## src/rtl/artec_dma_pkg.sv

```systemverilog
// Shared types for the AXIS-to-AXI DMA: register-block settings bundle,
// frame sequencer state encoding and write-descriptor layout.
`timescale 1ns/1ps
package artec_dma_pkg;
  localparam int PKG_CH_NUM     = 6;
  localparam int PKG_FB_NUM     = 8;
  localparam int PKG_STATUS_CH  = PKG_CH_NUM;
  localparam int PKG_STATUS_LEN = 4;

  typedef struct packed {
    logic        enable;
    logic [31:0] offset;
    logic [31:0] channel_size;
  } channel_t;

  typedef struct packed {
    logic                         start;
    logic                         stop;
    logic                         clear;
    logic [PKG_FB_NUM-1:0][31:0]  framebuffer_addr;
    logic [31:0]                  status_addr;
    channel_t [PKG_CH_NUM-1:0]    channel;
  } settings_t;

  typedef enum logic [2:0] {
    ST_IDLE,
    ST_PICK,
    ST_ISSUE,
    ST_WAIT,
    ST_STS_ISSUE,
    ST_STS_WAIT
  } frame_state_e;

  typedef struct packed {
    logic [31:0] addr;
    logic [31:0] len;
    logic [2:0]  ch;
    logic [31:0] data;
  } desc_t;
endpackage

```

## src/rtl/artec_dma_ch_pick.sv

```systemverilog
// Combinational finder: lowest channel index >= start_i that is enabled and
// has a non-zero transfer size.
`timescale 1ns/1ps
module artec_dma_ch_pick
  import artec_dma_pkg::*;
#(
  parameter int CH_NUM = PKG_CH_NUM,
  parameter int IDX_W  = 3
) (
  input  logic [CH_NUM-1:0] en_i,
  input  logic [CH_NUM-1:0] nz_i,
  input  logic [IDX_W-1:0]  start_i,
  output logic              found_o,
  output logic [IDX_W-1:0]  idx_o
);
  // Scan from the top so the lowest qualifying index is the last one written.
  always_comb begin
    found_o = 1'b0;
    idx_o   = '0;
    for (int i = CH_NUM - 1; i >= 0; i--) begin
      if (en_i[i] && nz_i[i] && (IDX_W'(i) >= start_i)) begin
        found_o = 1'b1;
        idx_o   = IDX_W'(i);
      end
    end
  end
endmodule

```

## src/rtl/artec_dma_frame_ctrl.sv

```systemverilog
// Frame sequencer: walks frame buffers round-robin issuing one write descriptor per
// enabled channel. Per-frame status write is built when ARTEC_DMA_FRAME_STATUS_EN is defined.
`timescale 1ns/1ps
module artec_dma_frame_ctrl
  import artec_dma_pkg::*;
#(
  parameter int CH_NUM = PKG_CH_NUM,
  parameter int FB_NUM = PKG_FB_NUM
) (
  input  logic        clk,
  input  logic        rstn,
  input  settings_t   settings_i,
  output logic        desc_valid_o,
  input  logic        desc_ready_i,
  output logic [31:0] desc_addr_o,
  output logic [31:0] desc_len_o,
  output logic [2:0]  desc_ch_o,
  output logic [31:0] desc_data_o,
  input  logic        done_i,
  input  logic        done_err_i,
  output logic        stop_o,
  output logic [31:0] frame_status_o,
  output logic [31:0] frame_number_o
);
  localparam int CHW = $clog2(CH_NUM + 1);
  localparam int FBW = (FB_NUM > 1) ? $clog2(FB_NUM) : 1;

  frame_state_e   state_q, state_d;
  logic [CHW-1:0] ch_q, ch_d;
  logic [FBW-1:0] fb_q, fb_d, fb_next;
  logic           err_q, err_d;
  logic           stop_pend_q, stop_pend_d;
  logic [31:0]    frame_num_q, frame_num_d;
  desc_t          desc_q, desc_d;
  logic           frame_done;

  logic [CH_NUM-1:0] en_mask, nz_mask;
  logic [CHW-1:0]    pick_start, pick_idx;
  logic              pick_found;
  logic [31:0]       sel_off, sel_size, sel_fb;

  // In WAIT the finder looks one past the current channel, so the last done_i
  // of a frame can be recognised without another trip through PICK.
  assign pick_start = (state_q == ST_WAIT) ? ch_q + CHW'(1) : ch_q;
  assign fb_next    = (fb_q == FBW'(FB_NUM - 1)) ? '0 : fb_q + FBW'(1);

  artec_dma_ch_pick #(.CH_NUM(CH_NUM), .IDX_W(CHW)) u_pick (
    .en_i    (en_mask),
    .nz_i    (nz_mask),
    .start_i (pick_start),
    .found_o (pick_found),
    .idx_o   (pick_idx)
  );

  always_comb begin
    en_mask  = '0;
    nz_mask  = '0;
    sel_off  = '0;
    sel_size = '0;
    sel_fb   = '0;
    for (int i = 0; i < CH_NUM; i++) begin
      en_mask[i] = settings_i.channel[i].enable;
      nz_mask[i] = |settings_i.channel[i].channel_size;
      if (pick_idx == CHW'(i)) begin
        sel_off  = settings_i.channel[i].offset;
        sel_size = settings_i.channel[i].channel_size;
      end
    end
    for (int j = 0; j < FB_NUM; j++) begin
      if (fb_q == FBW'(j)) sel_fb = settings_i.framebuffer_addr[j];
    end
  end

`ifndef ARTEC_DMA_FRAME_STATUS_EN
  logic unused_status_addr;
  assign unused_status_addr = ^settings_i.status_addr;
`endif

  always_comb begin
    state_d     = state_q;
    ch_d        = ch_q;
    fb_d        = fb_q;
    err_d       = err_q;
    stop_pend_d = stop_pend_q;
    frame_num_d = frame_num_q;
    desc_d      = desc_q;
    frame_done  = 1'b0;
    if (state_q != ST_IDLE && settings_i.stop) stop_pend_d = 1'b1;
    case (state_q)
      ST_IDLE: begin
        if (settings_i.start) begin
          ch_d        = '0;
          fb_d        = '0;
          err_d       = 1'b0;
          stop_pend_d = 1'b0;
          state_d     = ST_PICK;
        end
      end
      ST_PICK: begin
        if (pick_found) begin
          desc_d.addr = sel_fb + sel_off;
          desc_d.len  = sel_size;
          desc_d.ch   = 3'(pick_idx);
          desc_d.data = '0;
          ch_d        = pick_idx;
          state_d     = ST_ISSUE;
        end else begin
`ifdef ARTEC_DMA_FRAME_STATUS_EN
          desc_d.addr = settings_i.status_addr;
          desc_d.len  = 32'(PKG_STATUS_LEN);
          desc_d.ch   = 3'(CH_NUM);
          desc_d.data = {err_q, 15'b0, 8'(fb_q), frame_num_q[7:0]};
          state_d     = ST_STS_ISSUE;
`else
          frame_done  = 1'b1;
`endif
        end
      end
      ST_ISSUE: if (desc_ready_i) state_d = ST_WAIT;
      ST_WAIT: begin
        if (done_i) begin
          err_d = err_q | done_err_i;
          ch_d  = ch_q + CHW'(1);
`ifdef ARTEC_DMA_FRAME_STATUS_EN
          state_d = ST_PICK;
`else
          if (pick_found) state_d = ST_PICK;
          else            frame_done = 1'b1;
`endif
        end
      end
`ifdef ARTEC_DMA_FRAME_STATUS_EN
      ST_STS_ISSUE: if (desc_ready_i) state_d = ST_STS_WAIT;
      ST_STS_WAIT:  if (done_i) frame_done = 1'b1;
`endif
      default: state_d = ST_IDLE;
    endcase
    if (frame_done) begin
      frame_num_d = frame_num_q + 32'd1;
      fb_d        = fb_next;
      ch_d        = '0;
      state_d     = (stop_pend_q || settings_i.stop) ? ST_IDLE : ST_PICK;
    end
    // clear overrides everything, including a descriptor still waiting for ready.
    if (settings_i.clear) begin
      state_d     = ST_IDLE;
      ch_d        = '0;
      fb_d        = '0;
      err_d       = 1'b0;
      stop_pend_d = 1'b0;
      frame_num_d = '0;
      desc_d      = '0;
    end
  end

  always_ff @(posedge clk or negedge rstn) begin
    if (!rstn) begin
      state_q     <= ST_IDLE;
      ch_q        <= '0;
      fb_q        <= '0;
      err_q       <= 1'b0;
      stop_pend_q <= 1'b0;
      frame_num_q <= '0;
      desc_q      <= '0;
    end else begin
      state_q     <= state_d;
      ch_q        <= ch_d;
      fb_q        <= fb_d;
      err_q       <= err_d;
      stop_pend_q <= stop_pend_d;
      frame_num_q <= frame_num_d;
      desc_q      <= desc_d;
    end
  end

  assign desc_valid_o   = ((state_q == ST_ISSUE) || (state_q == ST_STS_ISSUE)) && !settings_i.clear;
  assign desc_addr_o    = desc_q.addr;
  assign desc_len_o     = desc_q.len;
  assign desc_ch_o      = desc_q.ch;
  assign desc_data_o    = desc_q.data;
  assign stop_o         = (state_q == ST_IDLE);
  assign frame_status_o = {err_q, (state_q != ST_IDLE), 22'b0, 8'(fb_q)};
  assign frame_number_o = frame_num_q;
endmodule

```

## config.mk

```make
export PLATFORM = ihp-sg13g2
export DESIGN_NAME = artec_dma_frame_ctrl
export DESIGN_NICKNAME = d
export VERILOG_FILES = /design/src/rtl/artec_dma_pkg.sv /design/src/rtl/artec_dma_ch_pick.sv /design/src/rtl/artec_dma_frame_ctrl.sv
export SDC_FILE = /design/constraint.sdc
export NUM_CORES = 1
export LEC_CHECK = 0
export ABC_AREA = 1
export BUFFER_PORTS_ARGS = -buffer_cell sg13g2_buf_2
export CORE_AREA = 18 18 275 278
export CTS_BUF_LIST = sg13g2_buf_2
export DETAILED_ROUTE_END_ITERATION = 10
export DIE_AREA = 0 0 293 296
export HOLD_SLACK_MARGIN = 0.15
export PLACE_DENSITY_LB_ADDON = 0.15
export REMOVE_ABC_BUFFERS = 1
export SLEW_MARGIN = 25
export SYNTH_ARGS = -nofsm -noshare
export SYNTH_HDL_FRONTEND = slang
export SYNTH_HIERARCHICAL = 1
export SYNTH_SLANG_ARGS = --single-unit
```

## constraint.sdc

```tcl
create_clock -name clk -period 11.1 [get_ports clk]
set_input_delay 0.555 -clock clk [delete_from_list [all_inputs] [get_ports clk]]
set_output_delay 0.555 -clock clk [all_outputs]
set_load 0.02 [all_outputs]
```

## ihp-sg13g2_excerpts/config.mk

```make
# Excerpt of ihp-sg13g2/config.mk
# A value set with ?= is a default, which the design's own settings replace.
export DONT_USE_CELLS += \
sg13g2_lgcp_1 \
sg13g2_sighold \
sg13g2_slgcp_1 \
sg13g2_dfrbp_2
export IO_PLACER_V ?= Metal2
export IO_PLACER_H ?= Metal3
export MIN_ROUTING_LAYER    ?= Metal2
export MAX_ROUTING_LAYER    ?= Metal5
```

## ihp-sg13g2_excerpts/tech.lef

```lef
# Excerpt of ihp-sg13g2/lef/sg13g2_tech.lef
LAYER Metal1
  TYPE ROUTING ;
  DIRECTION HORIZONTAL ;
  PITCH 0.42 ;
  WIDTH 0.16 ;
END Metal1
LAYER Metal2
  TYPE ROUTING ;
  DIRECTION VERTICAL ;
  PITCH 0.48 ;
  WIDTH 0.20 ;
END Metal2
LAYER Metal3
  TYPE ROUTING ;
  DIRECTION HORIZONTAL ;
  PITCH 0.42 ;
  WIDTH 0.20 ;
END Metal3
LAYER Metal4
  TYPE ROUTING ;
  DIRECTION VERTICAL ;
  PITCH 0.48 ;
  WIDTH 0.20 ;
END Metal4
LAYER Metal5
  TYPE ROUTING ;
  DIRECTION HORIZONTAL ;
  PITCH 0.42 ;
  WIDTH 0.20 ;
END Metal5
# Excerpt of ihp-sg13g2/lef/sg13g2_stdcell.lef
SITE CoreSite
  CLASS CORE ;
  SIZE 0.48 BY 3.78 ;
END CoreSite
```

## ihp-sg13g2_excerpts/setRC.tcl

```tcl
# Excerpt of ihp-sg13g2/setRC.tcl
# kohm/um and pF/um, for estimates until the routed wires are extracted.
set_layer_rc -layer Metal2 -resistance 2.53519E-03 -capacitance 1.69121E-04
set_layer_rc -layer Metal3 -resistance 1.54329E-03 -capacitance 1.82832E-04
set_layer_rc -layer Metal4 -resistance 6.31424E-04 -capacitance 1.66454E-04
set_layer_rc -layer Metal5 -resistance 6.84051E-04 -capacitance 8.57431E-05
set_wire_rc -signal -resistance 2.07259E-03 -capacitance 1.73072E-04
set_wire_rc -clock -resistance 2.48603E-03 -capacitance 1.44812E-04
```

## ihp-sg13g2_excerpts/cells.lib

```liberty
/* Parts of the Liberty data used for synthesis and timing (excerpt, values as in the source).
   Cells: for some kinds of gate, the type with the most total area after synthesis of the first
   run. Some cells of the worst setup path after layout of the first run are included. Some of that
   path's arcs have their delay table, with only the index points near the path's slews and loads.
   Where several tables fit an arc's edges, the slowest sets its delay; tables that set no delay on
   this path are left out. The other tables are samples, cut to their first index points. Everything
   else is left out. */
/* ihp-sg13g2/lib/sg13g2_stdcell_typ_1p20V_25C.lib */
library (sg13g2_stdcell_typ_1p20V_25C) {
  delay_model : table_lookup;
  capacitive_load_unit (1,pf);
  leakage_power_unit : "1pW";
  time_unit : "1ns";
  voltage_unit : "1V";
  nom_temperature : 25;
  nom_voltage : 1.2;
  operating_conditions (sg13g2_stdcell_typ_1p20V_25C) {
    process : 1;
    temperature : 25;
    voltage : 1.2;
  }
  lu_table_template (TIMING_DELAY_7x7ds1) {
    variable_1 : input_net_transition;
    variable_2 : total_output_net_capacitance;
  }
  power_lut_template (passive_POWER_7x1ds1) {
    variable_1 : input_transition_time;
  }
  cell (sg13g2_a21o_1) {
    area : 12.7008;
    pin (X) {
      direction : "output";
      function : "((A1*A2)+B1)";
      timing () {
        related_pin : "A1";
        timing_sense : positive_unate;
        timing_type : combinational;
        when : "!B1";
        cell_fall (TIMING_DELAY_7x7ds1) {
          index_1 ("0.0186, 0.0966");
          index_2 ("0.001, 0.0234");
          values ( \
            "0.0920313, 0.15567", \
            "0.121914, 0.18623" \
          );
        }
      }
    }
    pin (A1) {
      direction : "input";
      capacitance : 0.00271758;
    }
    pin (A2) {
      direction : "input";
      capacitance : 0.00280734;
    }
    pin (B1) {
      direction : "input";
      capacitance : 0.00263163;
    }
  }
  cell (sg13g2_a22oi_1) {
    area : 10.8486;
    cell_leakage_power : 138.865;
    pin (Y) {
      direction : "output";
      function : "!((A1*A2)+(B1*B2))";
    }
    pin (A1) {
      direction : "input";
      capacitance : 0.00310361;
    }
    pin (A2) {
      direction : "input";
      capacitance : 0.00309569;
    }
    pin (B1) {
      direction : "input";
      capacitance : 0.00303787;
    }
    pin (B2) {
      direction : "input";
      capacitance : 0.00301539;
    }
  }
  cell (sg13g2_buf_1) {
    area : 7.2576;
    cell_leakage_power : 110.317;
    pin (X) {
      direction : "output";
      function : "A";
    }
    pin (A) {
      direction : "input";
      capacitance : 0.00226339;
    }
  }
  cell (sg13g2_dfrbpq_1) {
    area : 48.9888;
    cell_leakage_power : 510.516;
    pin (Q) {
      direction : "output";
      function : "IQ";
      timing () {
        related_pin : "CLK";
        timing_sense : non_unate;
        timing_type : rising_edge;
        cell_rise (TIMING_DELAY_7x7ds1) {
          index_1 ("0.0186, 0.0966");
          index_2 ("0.001, 0.0234, 0.039");
          values ( \
            "0.156312, 0.221556, 0.264872", \
            "0.193883, 0.259702, 0.303134" \
          );
        }
      }
    }
    pin (CLK) {
      direction : "input";
      capacitance : 0.00276968;
      internal_power () {
        rise_power (passive_POWER_7x1ds1) {
          index_1 ("0.0186, 0.0966, 0.174");
          values ( \
            "0.0110468, 0.0106605, 0.0106869" \
          );
        }
      }
    }
    pin (D) {
      direction : "input";
      capacitance : 0.00141962;
    }
    pin (RESET_B) {
      direction : "input";
      capacitance : 0.00508666;
    }
    ff (IQ,IQN) {
      clear : "RESET_B'";
      clocked_on : "CLK";
      next_state : "D";
    }
  }
  cell (sg13g2_inv_8) {
    area : 18.144;
    pin (Y) {
      direction : "output";
      function : "!(A)";
      timing () {
        related_pin : "A";
        timing_sense : negative_unate;
        timing_type : combinational;
        cell_fall (TIMING_DELAY_7x7ds1) {
          index_1 ("0.174, 0.3294, 0.6408");
          index_2 ("0.001, 0.1872");
          values ( \
            "0.0387197, 0.151832", \
            "0.0482215, 0.202612", \
            "0.0610033, 0.277622" \
          );
        }
      }
    }
    pin (A) {
      direction : "input";
      capacitance : 0.0224507;
    }
  }
  cell (sg13g2_nand2_1) {
    area : 7.2576;
    cell_leakage_power : 81.2456;
    pin (Y) {
      direction : "output";
      function : "!(A*B)";
      timing () {
        related_pin : "A";
        timing_sense : negative_unate;
        timing_type : combinational;
        cell_fall (TIMING_DELAY_7x7ds1) {
          index_1 ("0.0186, 0.0966, 0.174, 0.3294, 0.6408, 1.263");
          index_2 ("0.001, 0.0234");
          values ( \
            "0.0301493, 0.124142", \
            "0.0529312, 0.165599", \
            "0.0657727, 0.201198", \
            "0.083334, 0.257155", \
            "0.108238, 0.339725", \
            "0.142924, 0.458353" \
          );
        }
      }
    }
    pin (A) {
      direction : "input";
      capacitance : 0.00288593;
    }
    pin (B) {
      direction : "input";
      capacitance : 0.00297812;
    }
  }
  cell (sg13g2_o21ai_1) {
    area : 9.072;
    pin (Y) {
      direction : "output";
      function : "!((A1+A2)*B1)";
      timing () {
        related_pin : "A2";
        timing_sense : negative_unate;
        timing_type : combinational;
        cell_fall (TIMING_DELAY_7x7ds1) {
          index_1 ("0.0186, 0.0966");
          index_2 ("0.001, 0.0234");
          values ( \
            "0.0393224, 0.133673", \
            "0.0625656, 0.168741" \
          );
        }
      }
    }
    pin (A1) {
      direction : "input";
      capacitance : 0.00337155;
    }
    pin (A2) {
      direction : "input";
      capacitance : 0.0033406;
    }
    pin (B1) {
      direction : "input";
      capacitance : 0.00320963;
    }
  }
  cell (sg13g2_or2_1) {
    area : 9.072;
    pin (X) {
      direction : "output";
      function : "(A+B)";
      timing () {
        related_pin : "B";
        timing_sense : positive_unate;
        timing_type : combinational;
        cell_fall (TIMING_DELAY_7x7ds1) {
          index_1 ("0.0186, 0.0966, 0.174");
          index_2 ("0.001, 0.0234");
          values ( \
            "0.0860163, 0.150795", \
            "0.117977, 0.183621", \
            "0.140645, 0.207804" \
          );
        }
      }
    }
    pin (A) {
      direction : "input";
      capacitance : 0.00246875;
    }
    pin (B) {
      direction : "input";
      capacitance : 0.00229712;
    }
  }
}
```

# Use of the excerpt's cells after synthesis of the first run
# synth_cells_by_type
cell_type,n,total_area_um2
dfrbpq_1,109,5339.8
a22oi_1,287,3113.5
nand2_1,249,1807.1
buf_1,137,994.3
o21ai_1,109,988.8
or2_1,23,208.7
a21o_1,4,50.8
inv_8,2,36.3
other types (27),643,5842.4
total,1563,18381.7

# Worst setup path after layout of the first run, arc by arc
# Loads are pin plus wire capacitance. Wire resistance can move a delay away from a plain table lookup.
# layout_path_start
path_type,register -> register
launch_clk_at_ns,0.3696
# layout_path_arcs
cell_type,arc,edge_in_out,wire_delay_in_ns,input_slew_ns,fanout,load_cap_pF,arc_delay_ns
dfrbpq_1,CLK->Q,rise->rise,0.0000,0.0899,4,0.0215,0.2506
nand2_1,B->Y,rise->fall,0.0002,0.0944,4,0.0202,0.1489
inv_1,A->Y,fall->rise,0.0002,0.1298,5,0.0243,0.1444
nand3_1,C->Y,rise->fall,0.0002,0.1182,2,0.0101,0.1462
o21ai_1,B1->Y,fall->rise,0.0001,0.1102,5,0.0387,0.2063
nand2_1,A->Y,rise->fall,0.0008,0.4014,1,0.0048,0.1206
nand2_1,B->Y,fall->rise,0.0000,0.0943,2,0.0072,0.0737
nand2_1,B->Y,rise->fall,0.0000,0.0544,1,0.0062,0.0694
nand2_1,A->Y,fall->rise,0.0001,0.0517,1,0.0045,0.0430
nand2_1,A->Y,rise->fall,0.0000,0.0442,1,0.0046,0.0539
a21oi_1,A1->Y,fall->rise,0.0000,0.0418,7,0.0650,0.4272
inv_8,A->Y,rise->fall,0.0020,0.5498,6,0.0363,0.0948
(+22 left out),n/a,n/a,n/a,n/a,n/a,n/a,n/a
a21o_1,A1->X,fall->fall,0.0000,0.0398,2,0.0114,0.1296
a21oi_2,A1->Y,fall->rise,0.0001,0.0512,2,0.0119,0.0860
nand2_2,A->Y,rise->fall,0.0001,0.0766,2,0.0120,0.0712
a21oi_2,A1->Y,fall->rise,0.0001,0.0551,2,0.0114,0.0860
inv_2,A->Y,rise->fall,0.0001,0.0757,2,0.0096,0.0438
nor2_2,B->Y,fall->rise,0.0001,0.0294,1,0.0050,0.0463
o21ai_1,A2->Y,rise->fall,0.0000,0.0476,2,0.0076,0.0770
or2_1,B->X,fall->fall,0.0001,0.0635,2,0.0105,0.1319
o21ai_1,A2->Y,fall->rise,0.0001,0.0488,3,0.0175,0.1877
nand2b_1,A_N->Y,rise->rise,0.0002,0.2037,1,0.0060,0.1272
nand3_1,A->Y,rise->fall,0.0001,0.0545,1,0.0042,0.0756
o21ai_1,B1->Y,fall->rise,0.0000,0.0766,1,0.0042,0.0569
# layout_capture
t_arrival_ns,5.1248
required_time_ns,11.3590
path_slack_ns,6.2342

==> results.py, run 1 <==
metrics = {
    "clock_tree": {
        "cts_max_path_buffers": 2,
        "cts-root-buf": "buf_2",
        "cts_buffers": 17,
        "cts_setup_buffers": 0,
        "cts_tree": "built",
        "cts_resized": 0,
        "h-tree-depth": 4,
        "clock-sinks": 109,
        "hold_buffers": 0,
        "clk_pin_slew_ps": 100,
        "clock_latency_ps": 390,
    },
    "critical_path": {
        "slowest_delay_ps": 430,
        "crit_top_cell": "nand2_2",
        "critPathSlowestCell": "a21oi_1",
        "r2r_end": "desc_addr_o[23]",
        "rr_startpoint": "state_q[1]",
        "crit_type": "reg -> reg",
        "critPathBufInv": 3,
        "cp.required_ps": 11360,
        "r2r_slack_ps": 6230,
        "reg2reg_depth": 45,
        "start_kind": "flop",
        "critical-path-top-delay-family": "simple AND/OR/NAND/NOR gates",
        "cp.arrival_ps": 5120,
        "end_kind": "flop",
        "cp_max_fo": 7,
    },
    "floorplan": {
        "num_rows": 68,
        "initial_core_util_pct": 27.9,
        "core_sq_um": 65900,
        "dieWidth_microns": 293,
        "n_tap_cell": 0,
        "io_pins": 851,
        "die_h_microns": 296,
        "die_area_sq_um": 86700,
    },
    "global_routing": {
        "grt_pass1_vias": 15300,
        "groute.usage.overall_pct": 14.0,
        "grt_overflow": 0,
        "grt_max_degree": 17,
        "grt_pass1_wl_mm": 131,
        "antenna_found_initial": 2,
    },
    "power": {
        "power.leakage_nw": 2590,
        "p_per_area_nw_per_um2": 60.8,
        "pwr-share-clk_pct": 8.3,
        "internal-power_mw": 0.936,
        "ir_worst_vdd_uv": 2080,
        "power.share.switching_pct": 39.8,
        "seq_power_share_pct": 41.2,
        "switchingPower_mw": 0.621,
        "combPwrFrac_pct": 50.5,
        "p_total_mw": 1.56,
    },
    "routing": {
        "wl_metal2_mm": 46.3,
        "firstDrtPassIters": 6,
        "final_antenna_net_count": 0,
        "metal4_length_mm": 5.07,
        "drt_wl_total_mm": 97.5,
        "wl_metal3_mm": 45.9,
        "drt_iter0_markers": 1368,
        "vias_per_cell": 6.30,
        "vias": 15000,
        "routedWlPerCell_microns": 40.9,
        "route.detailed.drc": 0,
    },
    "timing": {
        "post-route-period-util_pct": 43.8,
        "setup_violations": 0,
        "fin_skew_ps": 24.2,
        "layout_min_cycle_time_ps": 4870,
        "drv_fanout": 1,
        "max_freq_mhz": 206,
        "drv_slew": 0,
        "slew_headroom_pct": 78.1,
        "rsz0062_at_grt": "false",
        "setup_tns_ps": 0,
        "worst_pin_slew_ps": 550,
        "final-hold-violation-count": 0,
    },
    "layout": {
        "antenna_cells": 0,
        "syn_to_final_growth_pct": 39.4,
        "fill_cells": 4582,
        "final_cell_mix": "776 x buf_2, 287 x a22oi_1, 249 x nand2_1, 136 x buf_1, 128 x inv_1",
        "layout.cells.most_common": "buf_2",
        "layout-drive-gt1-share_pct": 37.2,
        "nets": 3072,
        "fin_area_sq_um": 25600,
    },
    "yosys": {
        "synth_ff_type": "dfrbpq_1",
        "yosysWarnings": 4,
        "ys_types": 35,
        "synth_area_per_cell_sq_um": 11.8,
        "synthCells": 1563,
        "syn_area_sq_um": 18400,
        "yosysSeqAreaShare_pct": 29.0,
        "ys_ff_latch": 109,
    },
    "worst_hold_path": {
        "hold_path_class": "reg -> reg",
        "hold_depth": 2,
        "holdPathEnd": "desc_addr_o[5]",
        "min_from": "desc_addr_o[5]",
    },
    "place": {
        "hpwl_mm": 86.2,
        "port_buffers": 759,
        "gp_congestion": 0.685,
        "place_area_sq_um": 25500,
    },
    "job": {
        "drv_cap": 0,
    },
    "status": {
        "status": "finished, violations left",
        "violations": "max-fanout violations",
    },
}
==> layer usage <==
layer	vias up	share of wire [%]	GRT usage [%]
Metal3	636	47	24.2
Metal2	7183	47	32.0
Metal4	31	5.2	0.613
Metal5	-	0.23	0
Metal1	7180	-	-
==> Yosys cell counts, types with 7 or more instances <==
master	count	share of area, %
nand3_1	127	6.3
nor4_1	49	2.9
inv_2	22	0.87
nor3_1	10	0.49
nand2_1	249	9.8
dfrbpq_1	109	29
a22oi_1	287	17
a21oi_1	28	1.4
nor2_1	66	2.6
o21ai_1	109	5.4
and2_1	15	0.74
nand4_1	34	2.0
and3_1	13	0.90
inv_1	125	3.7
nor2_2	32	1.9
nand2b_1	21	1.0
or2_1	23	1.1
buf_8	7	0.90
buf_1	137	5.4
nor2b_1	17	0.84
nand2_2	42	2.5
==> area by class of cell <==
class / instances / area [sq um] / area share, %
clock buffers: 17 / 154 / 0.601
tie cells: 59 / 428 / 1.67
flip-flops and latches: 109 / 5340 / 20.8
multi-input cells: 1153 / 10900 / 42.6
repair buffers: 895 / 7870 / 30.7
inverters: 151 / 898 / 3.50
clock inverters: 3 / 16.3 / 0.0637
==> state kept, by name, summed over array words and instances, names as in the netlist <==
register,count
desc_addr_o,32
desc_len_o,32
frame_number_o,32
ch_q,3
desc_ch_o,3
fb_q,3
state_q,2
err_q,1
stop_pend_q,1
==> cell families after synthesis <==
kind of cell / share of synthesized area (%)
AND/OR/NAND/NOR: 34.5
AO/OA/AOI/OAI: 24.6
buffers and inverters: 11.5
flip-flops: 29.0
XOR/XNOR: 0.316
other: 0.0395
==> per-stage QoR <==
step	setup WS, ps	std cells	utilization, %	hold slack (ps)
after global placement	5950	2367	38.7	279
final	6230	2387	38.9	309
after global routing	5780	2387	38.9	262
after CTS	6210	2387	38.9	309
after detailed placement	5850	2367	38.7	281
after floorplan	5280	1472	-	279
==> worst max-delay path by stage <==
stage	start	end	slack, ps	depth (start not counted)
final	state_q[1]	desc_addr_o[23]	6230	45
after global placement	settings_i[270]	desc_addr_o[25]	5950	47
after floorplan	settings_i[332]	desc_addr_o[25]	5280	42
after CTS	state_q[1]	desc_addr_o[25]	6210	46
after detailed placement	settings_i[270]	desc_addr_o[25]	5850	47
after global routing	state_q[1]	desc_addr_o[23]	5780	45
==> power by group through the flow <==
stage               sequential, mW  clock (mW)  combinational, mW
finish                       0.643       0.129              0.787
CTS                          0.643       0.133              0.782
global route                 0.648       0.148              0.863
global placement             0.658           0              0.774
floorplan                    0.690           0              0.410
detailed placement           0.658           0              0.780
==> tightest hold or removal path, stage by stage (launching register included) <==
cell and delay, ps:
dfrbpq_1 210, nand2_1 40, o21ai_1 40
(Power assumes the default switching activity.)
==> run 2: changes to the inputs <==
==> constraint.sdc (replaced) <==
create_clock -name clk -period 3.89 [get_ports clk]
set_input_delay 0.1945 -clock clk [delete_from_list [all_inputs] [get_ports clk]]
set_output_delay 0.1945 -clock clk [all_outputs]
set_load 0.02 [all_outputs]
==> run 2 against run 1 <==
  * The run ends with max-fanout violations, negative setup slack unresolved
  * Design area increased by 16%
  * Wire length is 3.6% higher
  * Sequential share of layout area shrank 2.8 points
  * Critical path depth is 3 higher
  * Setup slack worse by 6500 ps
  * Critical path type unchanged
  * Critical endpoint is now desc_addr_o[25]
==> results.py, run 2 (synthesis results as in run 1) <==
metrics = {
    "timing": {
        "setup_slack_ps": -218,
        "fin_skew_ps": 33.9,
        "slew_headroom_pct": 77.6,
        "drv_slew": 0,
        "post-route-period-util_pct": 106,
        "drv_fanout": 1,
        "rsz0062_at_grt": "true",
        "final-hold-violation-count": 0,
        "worst_pin_slew_ps": 561,
        "layout_min_cycle_time_ps": 4110,
        "setup_violations": 8,
        "max_freq_mhz": 243,
    },
    "global_routing": {
        "groute.usage.overall_pct": 14.5,
        "grt_pass1_wl_mm": 138,
        "grt_max_degree": 17,
        "grt_overflow": 0,
        "grt_pass1_vias": 16900,
        "antenna_found_initial": 2,
    },
    "floorplan": {
        "n_tap_cell": 0,
        "io_pins": 851,
        "dieWidth_microns": 293,
        "num_rows": 68,
        "die_area_sq_um": 86700,
        "core_sq_um": 65900,
        "die_h_microns": 296,
        "initial_core_util_pct": 27.9,
    },
    "routing": {
        "route.detailed.drc": 0,
        "drt_iter0_markers": 1319,
        "vias_per_cell": 5.88,
        "drt_wl_total_mm": 101,
        "vias": 16700,
        "firstDrtPassIters": 4,
        "final_antenna_net_count": 0,
        "routedWlPerCell_microns": 35.6,
    },
    "critical_path": {
        "r2r_end": "desc_addr_o[25]",
        "critPathSlowestCell": "dfrbpq_2",
        "rr_startpoint": "ch_q[1]",
        "end_kind": "flop",
        "start_kind": "flop",
        "r2r_slack_ps": -220,
        "slowest_delay_ps": 230,
        "reg2reg_depth": 48,
        "crit_top_cell": "nand2_2",
        "cp.arrival_ps": 4350,
        "cp.required_ps": 4130,
        "crit_type": "reg -> reg",
        "critical-path-top-delay-family": "simple AND/OR/NAND/NOR gates",
        "cp_max_fo": 8,
        "critPathBufInv": 8,
    },
    "layout": {
        "nets": 3523,
        "syn_to_final_growth_pct": 61.4,
        "antenna_cells": 0,
        "final_cell_mix": "812 x buf_2, 486 x buf_1, 287 x a22oi_1, 245 x nand2_1, 127 x nand3_1",
        "finalNonFillerCells": 2838,
        "layout.cells.most_common": "buf_2",
        "fill_cells": 4369,
        "layout-drive-gt1-share_pct": 33.7,
    },
    "clock_tree": {
        "cts_buffers": 17,
        "clock_latency_ps": 380,
        "cts-root-buf": "buf_2",
        "clk_pin_slew_ps": 110,
        "cts_max_path_buffers": 2,
        "h-tree-depth": 4,
        "clock-sinks": 109,
        "cts_tree": "built",
    },
    "status": {
        "status": "finished, violations left",
        "violations": "max-fanout violations, negative setup slack",
    },
    "worst_hold_path": {
        "hold_depth": 6,
        "min_from": "settings_i[154]",
        "hold_path_class": "in -> reg",
        "holdPathEnd": "desc_len_o[24]",
    },
    "place": {
        "hpwl_mm": 88.3,
        "port_buffers": 759,
        "dpl_worst_slack_ps": -475,
        "gp_congestion": 0.694,
        "dp_cells": 2709,
    },
    "power": {
        "p_per_area_nw_per_um2": 166,
        "combPwrFrac_pct": 55.3,
        "ir_worst_vdd_uv": 4950,
        "switchingPower_mw": 1.91,
        "pwr-share-clk_pct": 7.3,
        "p_total_mw": 4.94,
        "power.share.switching_pct": 38.6,
        "seq_power_share_pct": 37.4,
        "internal-power_mw": 3.03,
        "power.leakage_nw": 2390,
    },
    "job": {
        "drv_cap": 0,
    },
}
## run 2: cell count changes in the layout (fill, tap and decap cells not counted), sizes merged
cell,previous run,this run
buf,912,1313
dlygate4sd3,0,50
## run 2: per-layer routing
| layer | up-vias | share of wire, % | global-route usage, % | wire (microns) |
|---|---|---|---|---|
| Metal5 | - | 0.16 | 0 | 157 |
| Metal1 | 8090 | - | - | - |
| Metal2 | 7859 | 47 | 33.6 | 48000 |
| Metal3 | 711 | 46 | 24.5 | 46500 |
| Metal4 | 15 | 6.3 | 0.896 | 6390 |
## run 2: worst reg2reg max path: cells and delay by family (launching register included)
family	cells	stage delay (ps)
buffers and inverters	8	720
DFF	1	230
and+or+nand+nor	30	2050
AOI/OAI and AO/OA	10	980
## run 2: power by group through the flow
stage / logic (mW) / clock network, mW / registers (mW)
6_report: 2.73 / 0.360 / 1.85
4_1_cts: 2.65 / 0.379 / 1.85
3_3_place_gp: 2.48 / 0 / 1.89
2_1_floorplan: 1.17 / 0 / 1.97
3_5_place_dp: 2.50 / 0 / 1.89
5_1_grt: 2.98 / 0.412 / 1.86
## run 2: layout make-up
| cell class | count | area, sq um | share of cell area, % |
|---|---|---|---|
| clock buffer | 17 | 154 | 0.519 |
| clock inverter | 3 | 16.3 | 0.0550 |
| inverter | 151 | 904 | 3.04 |
| multi-input combinational | 1153 | 11000 | 37.0 |
| sequential | 109 | 5350 | 18.0 |
| tie | 59 | 428 | 1.44 |
| timing repair buffer | 1346 | 11900 | 40.0 |
## run 2: timing repair
| item | 4_1_cts | 5_1_grt |
|---|---|---|
| hold endpoints to repair | 32 | 1 |
| hold buffers | 49 | 1 |
| setup endpoints to repair | 7 | 15 |
| setup buffers | 46 | 25 |
| cloned | 0 | 0 |
| resized for setup | 12 | 20 |
| pin swaps | 7 | 22 |
## run 2: worst max path at each step
stage,start,end,slack (ps),cells past startpoint
floorplan,state_q[1],desc_addr_o[25],-1730,44
global placement,settings_i[10],desc_addr_o[25],-470,46
detailed placement,settings_i[10],desc_addr_o[25],-480,43
CTS,state_q[1],desc_addr_o[25],-7,46
global route,ch_q[1],desc_addr_o[31],-520,55
finish,ch_q[1],desc_addr_o[25],-220,48
## run 2: metrics by stage
| step | setup TNS (ps) | area, sq um | util [%] | hold slack (ps) |
|---|---|---|---|---|
| 2_1_floorplan | -29960 | 17600 | - | 250 |
| 3_3_place_gp | -3130 | 28100 | 42.7 | 279 |
| 3_5_place_dp | -3220 | 28100 | 42.7 | 282 |
| 4_1_cts | -7.40 | 29500 | 44.8 | 153 |
| 5_1_grt | -4240 | 29700 | 45.1 | 152 |
| 6_report | -1240 | 29700 | 45.1 | 189 |
==> run 3: changes to the inputs <==
--- a/config.mk
+++ b/config.mk
@@ -5,15 +5,15 @@
 export SDC_FILE = /design/constraint.sdc
 export NUM_CORES = 1
 export LEC_CHECK = 0
-export ABC_AREA = 1
 export BUFFER_PORTS_ARGS = -buffer_cell sg13g2_buf_2
-export CORE_AREA = 18 18 275 278
+export CORE_AREA = 18 18 272 275
 export CTS_BUF_LIST = sg13g2_buf_2
 export DETAILED_ROUTE_END_ITERATION = 10
-export DIE_AREA = 0 0 293 296
+export DIE_AREA = 0 0 290 293
 export HOLD_SLACK_MARGIN = 0.15
-export PLACE_DENSITY_LB_ADDON = 0.15
+export PLACE_DENSITY = 0.65
 export REMOVE_ABC_BUFFERS = 1
+export SKIP_CTS_REPAIR_TIMING = 1
 export SLEW_MARGIN = 25
 export SYNTH_ARGS = -nofsm -noshare
 export SYNTH_HDL_FRONTEND = slang
==> run 3 against run 2 <==
  * The run ends with max-fanout violations unresolved
  * Clock power grew 3%
  * Via count shrank 4.0%
  * Wire length grew 0.33%
  * Global-route usage is essentially flat
  * First-iteration DRC count grew 15%
  * Register-to-register slack gained 410 ps
  * Design area grew 2.7%
  * Critical path type is now in -> reg
  * Largest cell class is now multi-input combinational cells
  * Flip-flop and latch count is the same
  * Fmax grew 7.6%
  * Clock skew shrank 1.8 ps
  * Critical endpoint is now desc_addr_o[30]
  * Power shrank 28%
  * Synthesized cell count shrank 3.0%
==> results.py, run 3 <==
metrics = {
    "status": {
        "status": "finished, violations left",
        "violations": "max-fanout violations",
    },
    "critical_path": {
        "crit_type": "in -> reg",
        "cp_max_fo": 8,
        "end_kind": "flop",
        "critPathBufInv": 8,
        "cp.arrival_ps": 4100,
        "start_kind": "input port",
        "cp.required_ps": 4170,
        "slowest_delay_ps": 360,
        "crit_top_cell": "a221oi_1",
        "critPathSlowestCell": "dlygate4sd3_1",
        "critical-path-top-delay-family": "simple AND/OR/NAND/NOR gates",
    },
    "routing": {
        "final_antenna_net_count": 0,
        "firstDrtPassIters": 5,
        "drt_wl_total_mm": 101,
        "vias": 16000,
        "vias_per_cell": 6.45,
        "drt_iter0_markers": 1517,
        "routedWlPerCell_microns": 40.8,
        "route.detailed.drc": 0,
    },
    "yosys": {
        "synth_top_area_share_pct": 24.7,
        "ys_top_cells_by_area": "dfrbpq_1 25%, mux2_1 13%, a22oi_1 9.8%",
        "synth_area_leader_cell": "dfrbpq_1",
        "ys_types": 42,
        "yosysWarnings": 4,
        "yosysMostFrequentCell": "a22oi_1",
        "synthCells": 1516,
        "syn_area_sq_um": 21600,
        "ys_ff_latch": 109,
        "yosysSeqAreaShare_pct": 24.7,
        "synth_ff_type": "dfrbpq_1",
        "synth_commonest_cells": "195 x a22oi_1, 149 x mux2_1, 133 x buf_1",
        "synth_area_per_cell_sq_um": 14.2,
    },
    "clock_tree": {
        "cts_tree": "built",
        "cts_max_path_buffers": 2,
        "cts-root-buf": "buf_2",
        "h-tree-depth": 4,
        "clock-sinks": 109,
        "clk_pin_slew_ps": 110,
        "clock_latency_ps": 390,
        "cts_buffers": 17,
    },
    "place": {
        "dp_cells": 2355,
        "port_buffers": 759,
        "gp_congestion": 0.697,
        "hpwl_mm": 88.5,
    },
    "layout": {
        "syn_to_final_growth_pct": 41.2,
        "finalNonFillerCells": 2482,
        "layout-drive-gt1-share_pct": 33.8,
        "nets": 3167,
        "antenna_cells": 0,
        "layout.cells.most_common": "buf_2",
        "final_cell_mix": "797 x buf_2, 202 x buf_1, 195 x a22oi_1, 149 x mux2_1, 107 x dfrbpq_1",
    },
    "global_routing": {
        "groute.usage.overall_pct": 14.6,
        "grt_overflow": 0,
        "antenna_found_initial": 1,
        "grt_pass1_wl_mm": 134,
        "grt_max_degree": 17,
        "grt_pass1_vias": 15300,
    },
    "timing": {
        "finalHoldWorstSlack_ps": 223,
        "layout_min_cycle_time_ps": 3820,
        "drv_slew": 0,
        "slew_headroom_pct": 75.8,
        "final-hold-violation-count": 0,
        "drv_fanout": 1,
        "setup_violations": 0,
        "fin_skew_ps": 32.1,
        "max_freq_mhz": 262,
        "post-route-period-util_pct": 98.1,
        "setup_tns_ps": 0,
        "worst_pin_slew_ps": 608,
    },
    "floorplan": {
        "initial_core_util_pct": 33.6,
        "die_area_sq_um": 85000,
        "io_pins": 851,
        "die_h_microns": 293,
        "num_rows": 67,
        "n_tap_cell": 0,
        "core_sq_um": 64200,
        "dieWidth_microns": 290,
    },
    "power": {
        "ir_worst_vdd_uv": 2340,
        "power.leakage_nw": 2290,
        "p_total_mw": 3.56,
        "p_per_area_nw_per_um2": 117,
    },
    "worst_hold_path": {
        "hold_path_class": "in -> reg",
    },
    "job": {
        "drv_cap": 0,
    },
}
## run 3: changes by cell type after synthesis, sizes merged, moves of 56 or more
cell,before,now
a22oi,287,195
buf,149,209
inv,151,83
mux2,0,149
nand2,291,77
nand3,127,38
xnor2,3,59
## run 3: cells by family after synthesis
| logic type | after synthesis | share of synthesized area [%] |
|---|---|---|
| AND/OR/NAND/NOR | 463 | 19.5 |
| multiplexers | 184 | 18.7 |
| flip-flops | 109 | 24.7 |
| AO/OA/AOI/OAI | 377 | 18.6 |
| buffers and inverters | 292 | 12.3 |
| other | 1 | 0.0336 |
| XOR/XNOR | 90 | 6.05 |
## run 3: worst paths after layout
check / startpoint / end / depth (start not counted) / slack [ps]
min in group asynchronous: rstn / desc_len_o[14] / 2 / 480
worst min-delay path: settings_i[2] / desc_len_o[2] / 6 / 220
worst min register to register: desc_addr_o[29] / desc_addr_o[29] / 2 / 300
max in group asynchronous: rstn / frame_number_o[23] / 6 / 2500
worst max register to register: state_q[1] / desc_len_o[12] / 21 / 190
worst max-delay path: settings_i[325] / desc_addr_o[30] / 28 / 70
## run 3: stage by stage
| stage | cell area (sq um) | setup slack [ps] | util [%] |
|---|---|---|---|
| after floorplan | 19800 | -2520 | - |
| after global placement | 28500 | -260 | 44.5 |
| after detailed placement | 28500 | -248 | 44.5 |
| after CTS | 28700 | -162 | 44.7 |
| after global routing | 30500 | -45.5 | 47.5 |
| final | 30500 | 73.4 | 47.5 |
## run 3: final cells by class
class	instances	area (sq um)
Tie cell	59	428
Timing Repair Buffer	1097	10500
Clock buffer	17	154
Clock inverter	3	16.3
Fill cell	3941	33700
Inverter	83	459
Sequential cell	109	5340
Multi-Input combinational cell	1114	13600
## run 3: layer usage
layer / GRT usage (%) / routed length (microns) / part of all wire (%) / up-vias
Metal1: - / - / - / 7435
Metal5: 0.137 / 559 / 0.55 / -
Metal3: 24.9 / 47800 / 47 / 952
Metal2: 33.4 / 46500 / 46 / 7576
Metal4: 0.798 / 6510 / 6.4 / 45
## run 3: report_power, final
group / switching, mW / internal (mW)
combinational: 0.792 / 0.748
sequential: 0.0365 / 1.62
clock: 0.278 / 0.0890
total: 1.11 / 2.45
## run 3: worst register-to-register path: stages, from the launching register on
cell and delay, ps:
dfrbpq_1 230, nand2_1 90, or2_1 130, xnor2_1 120, buf_8 100, inv_1 30, nand4_1 180, a21oi_1 250
buf_8 140, buf_2 150, nand2b_1 100, buf_1 130, nor2_1 170, buf_1 240, buf_1 310, buf_1 210
a22oi_1 90, dlygate4sd3_1 400, nand3_1 50, dlygate4sd3_1 380, a22oi_1 60, inv_1 40
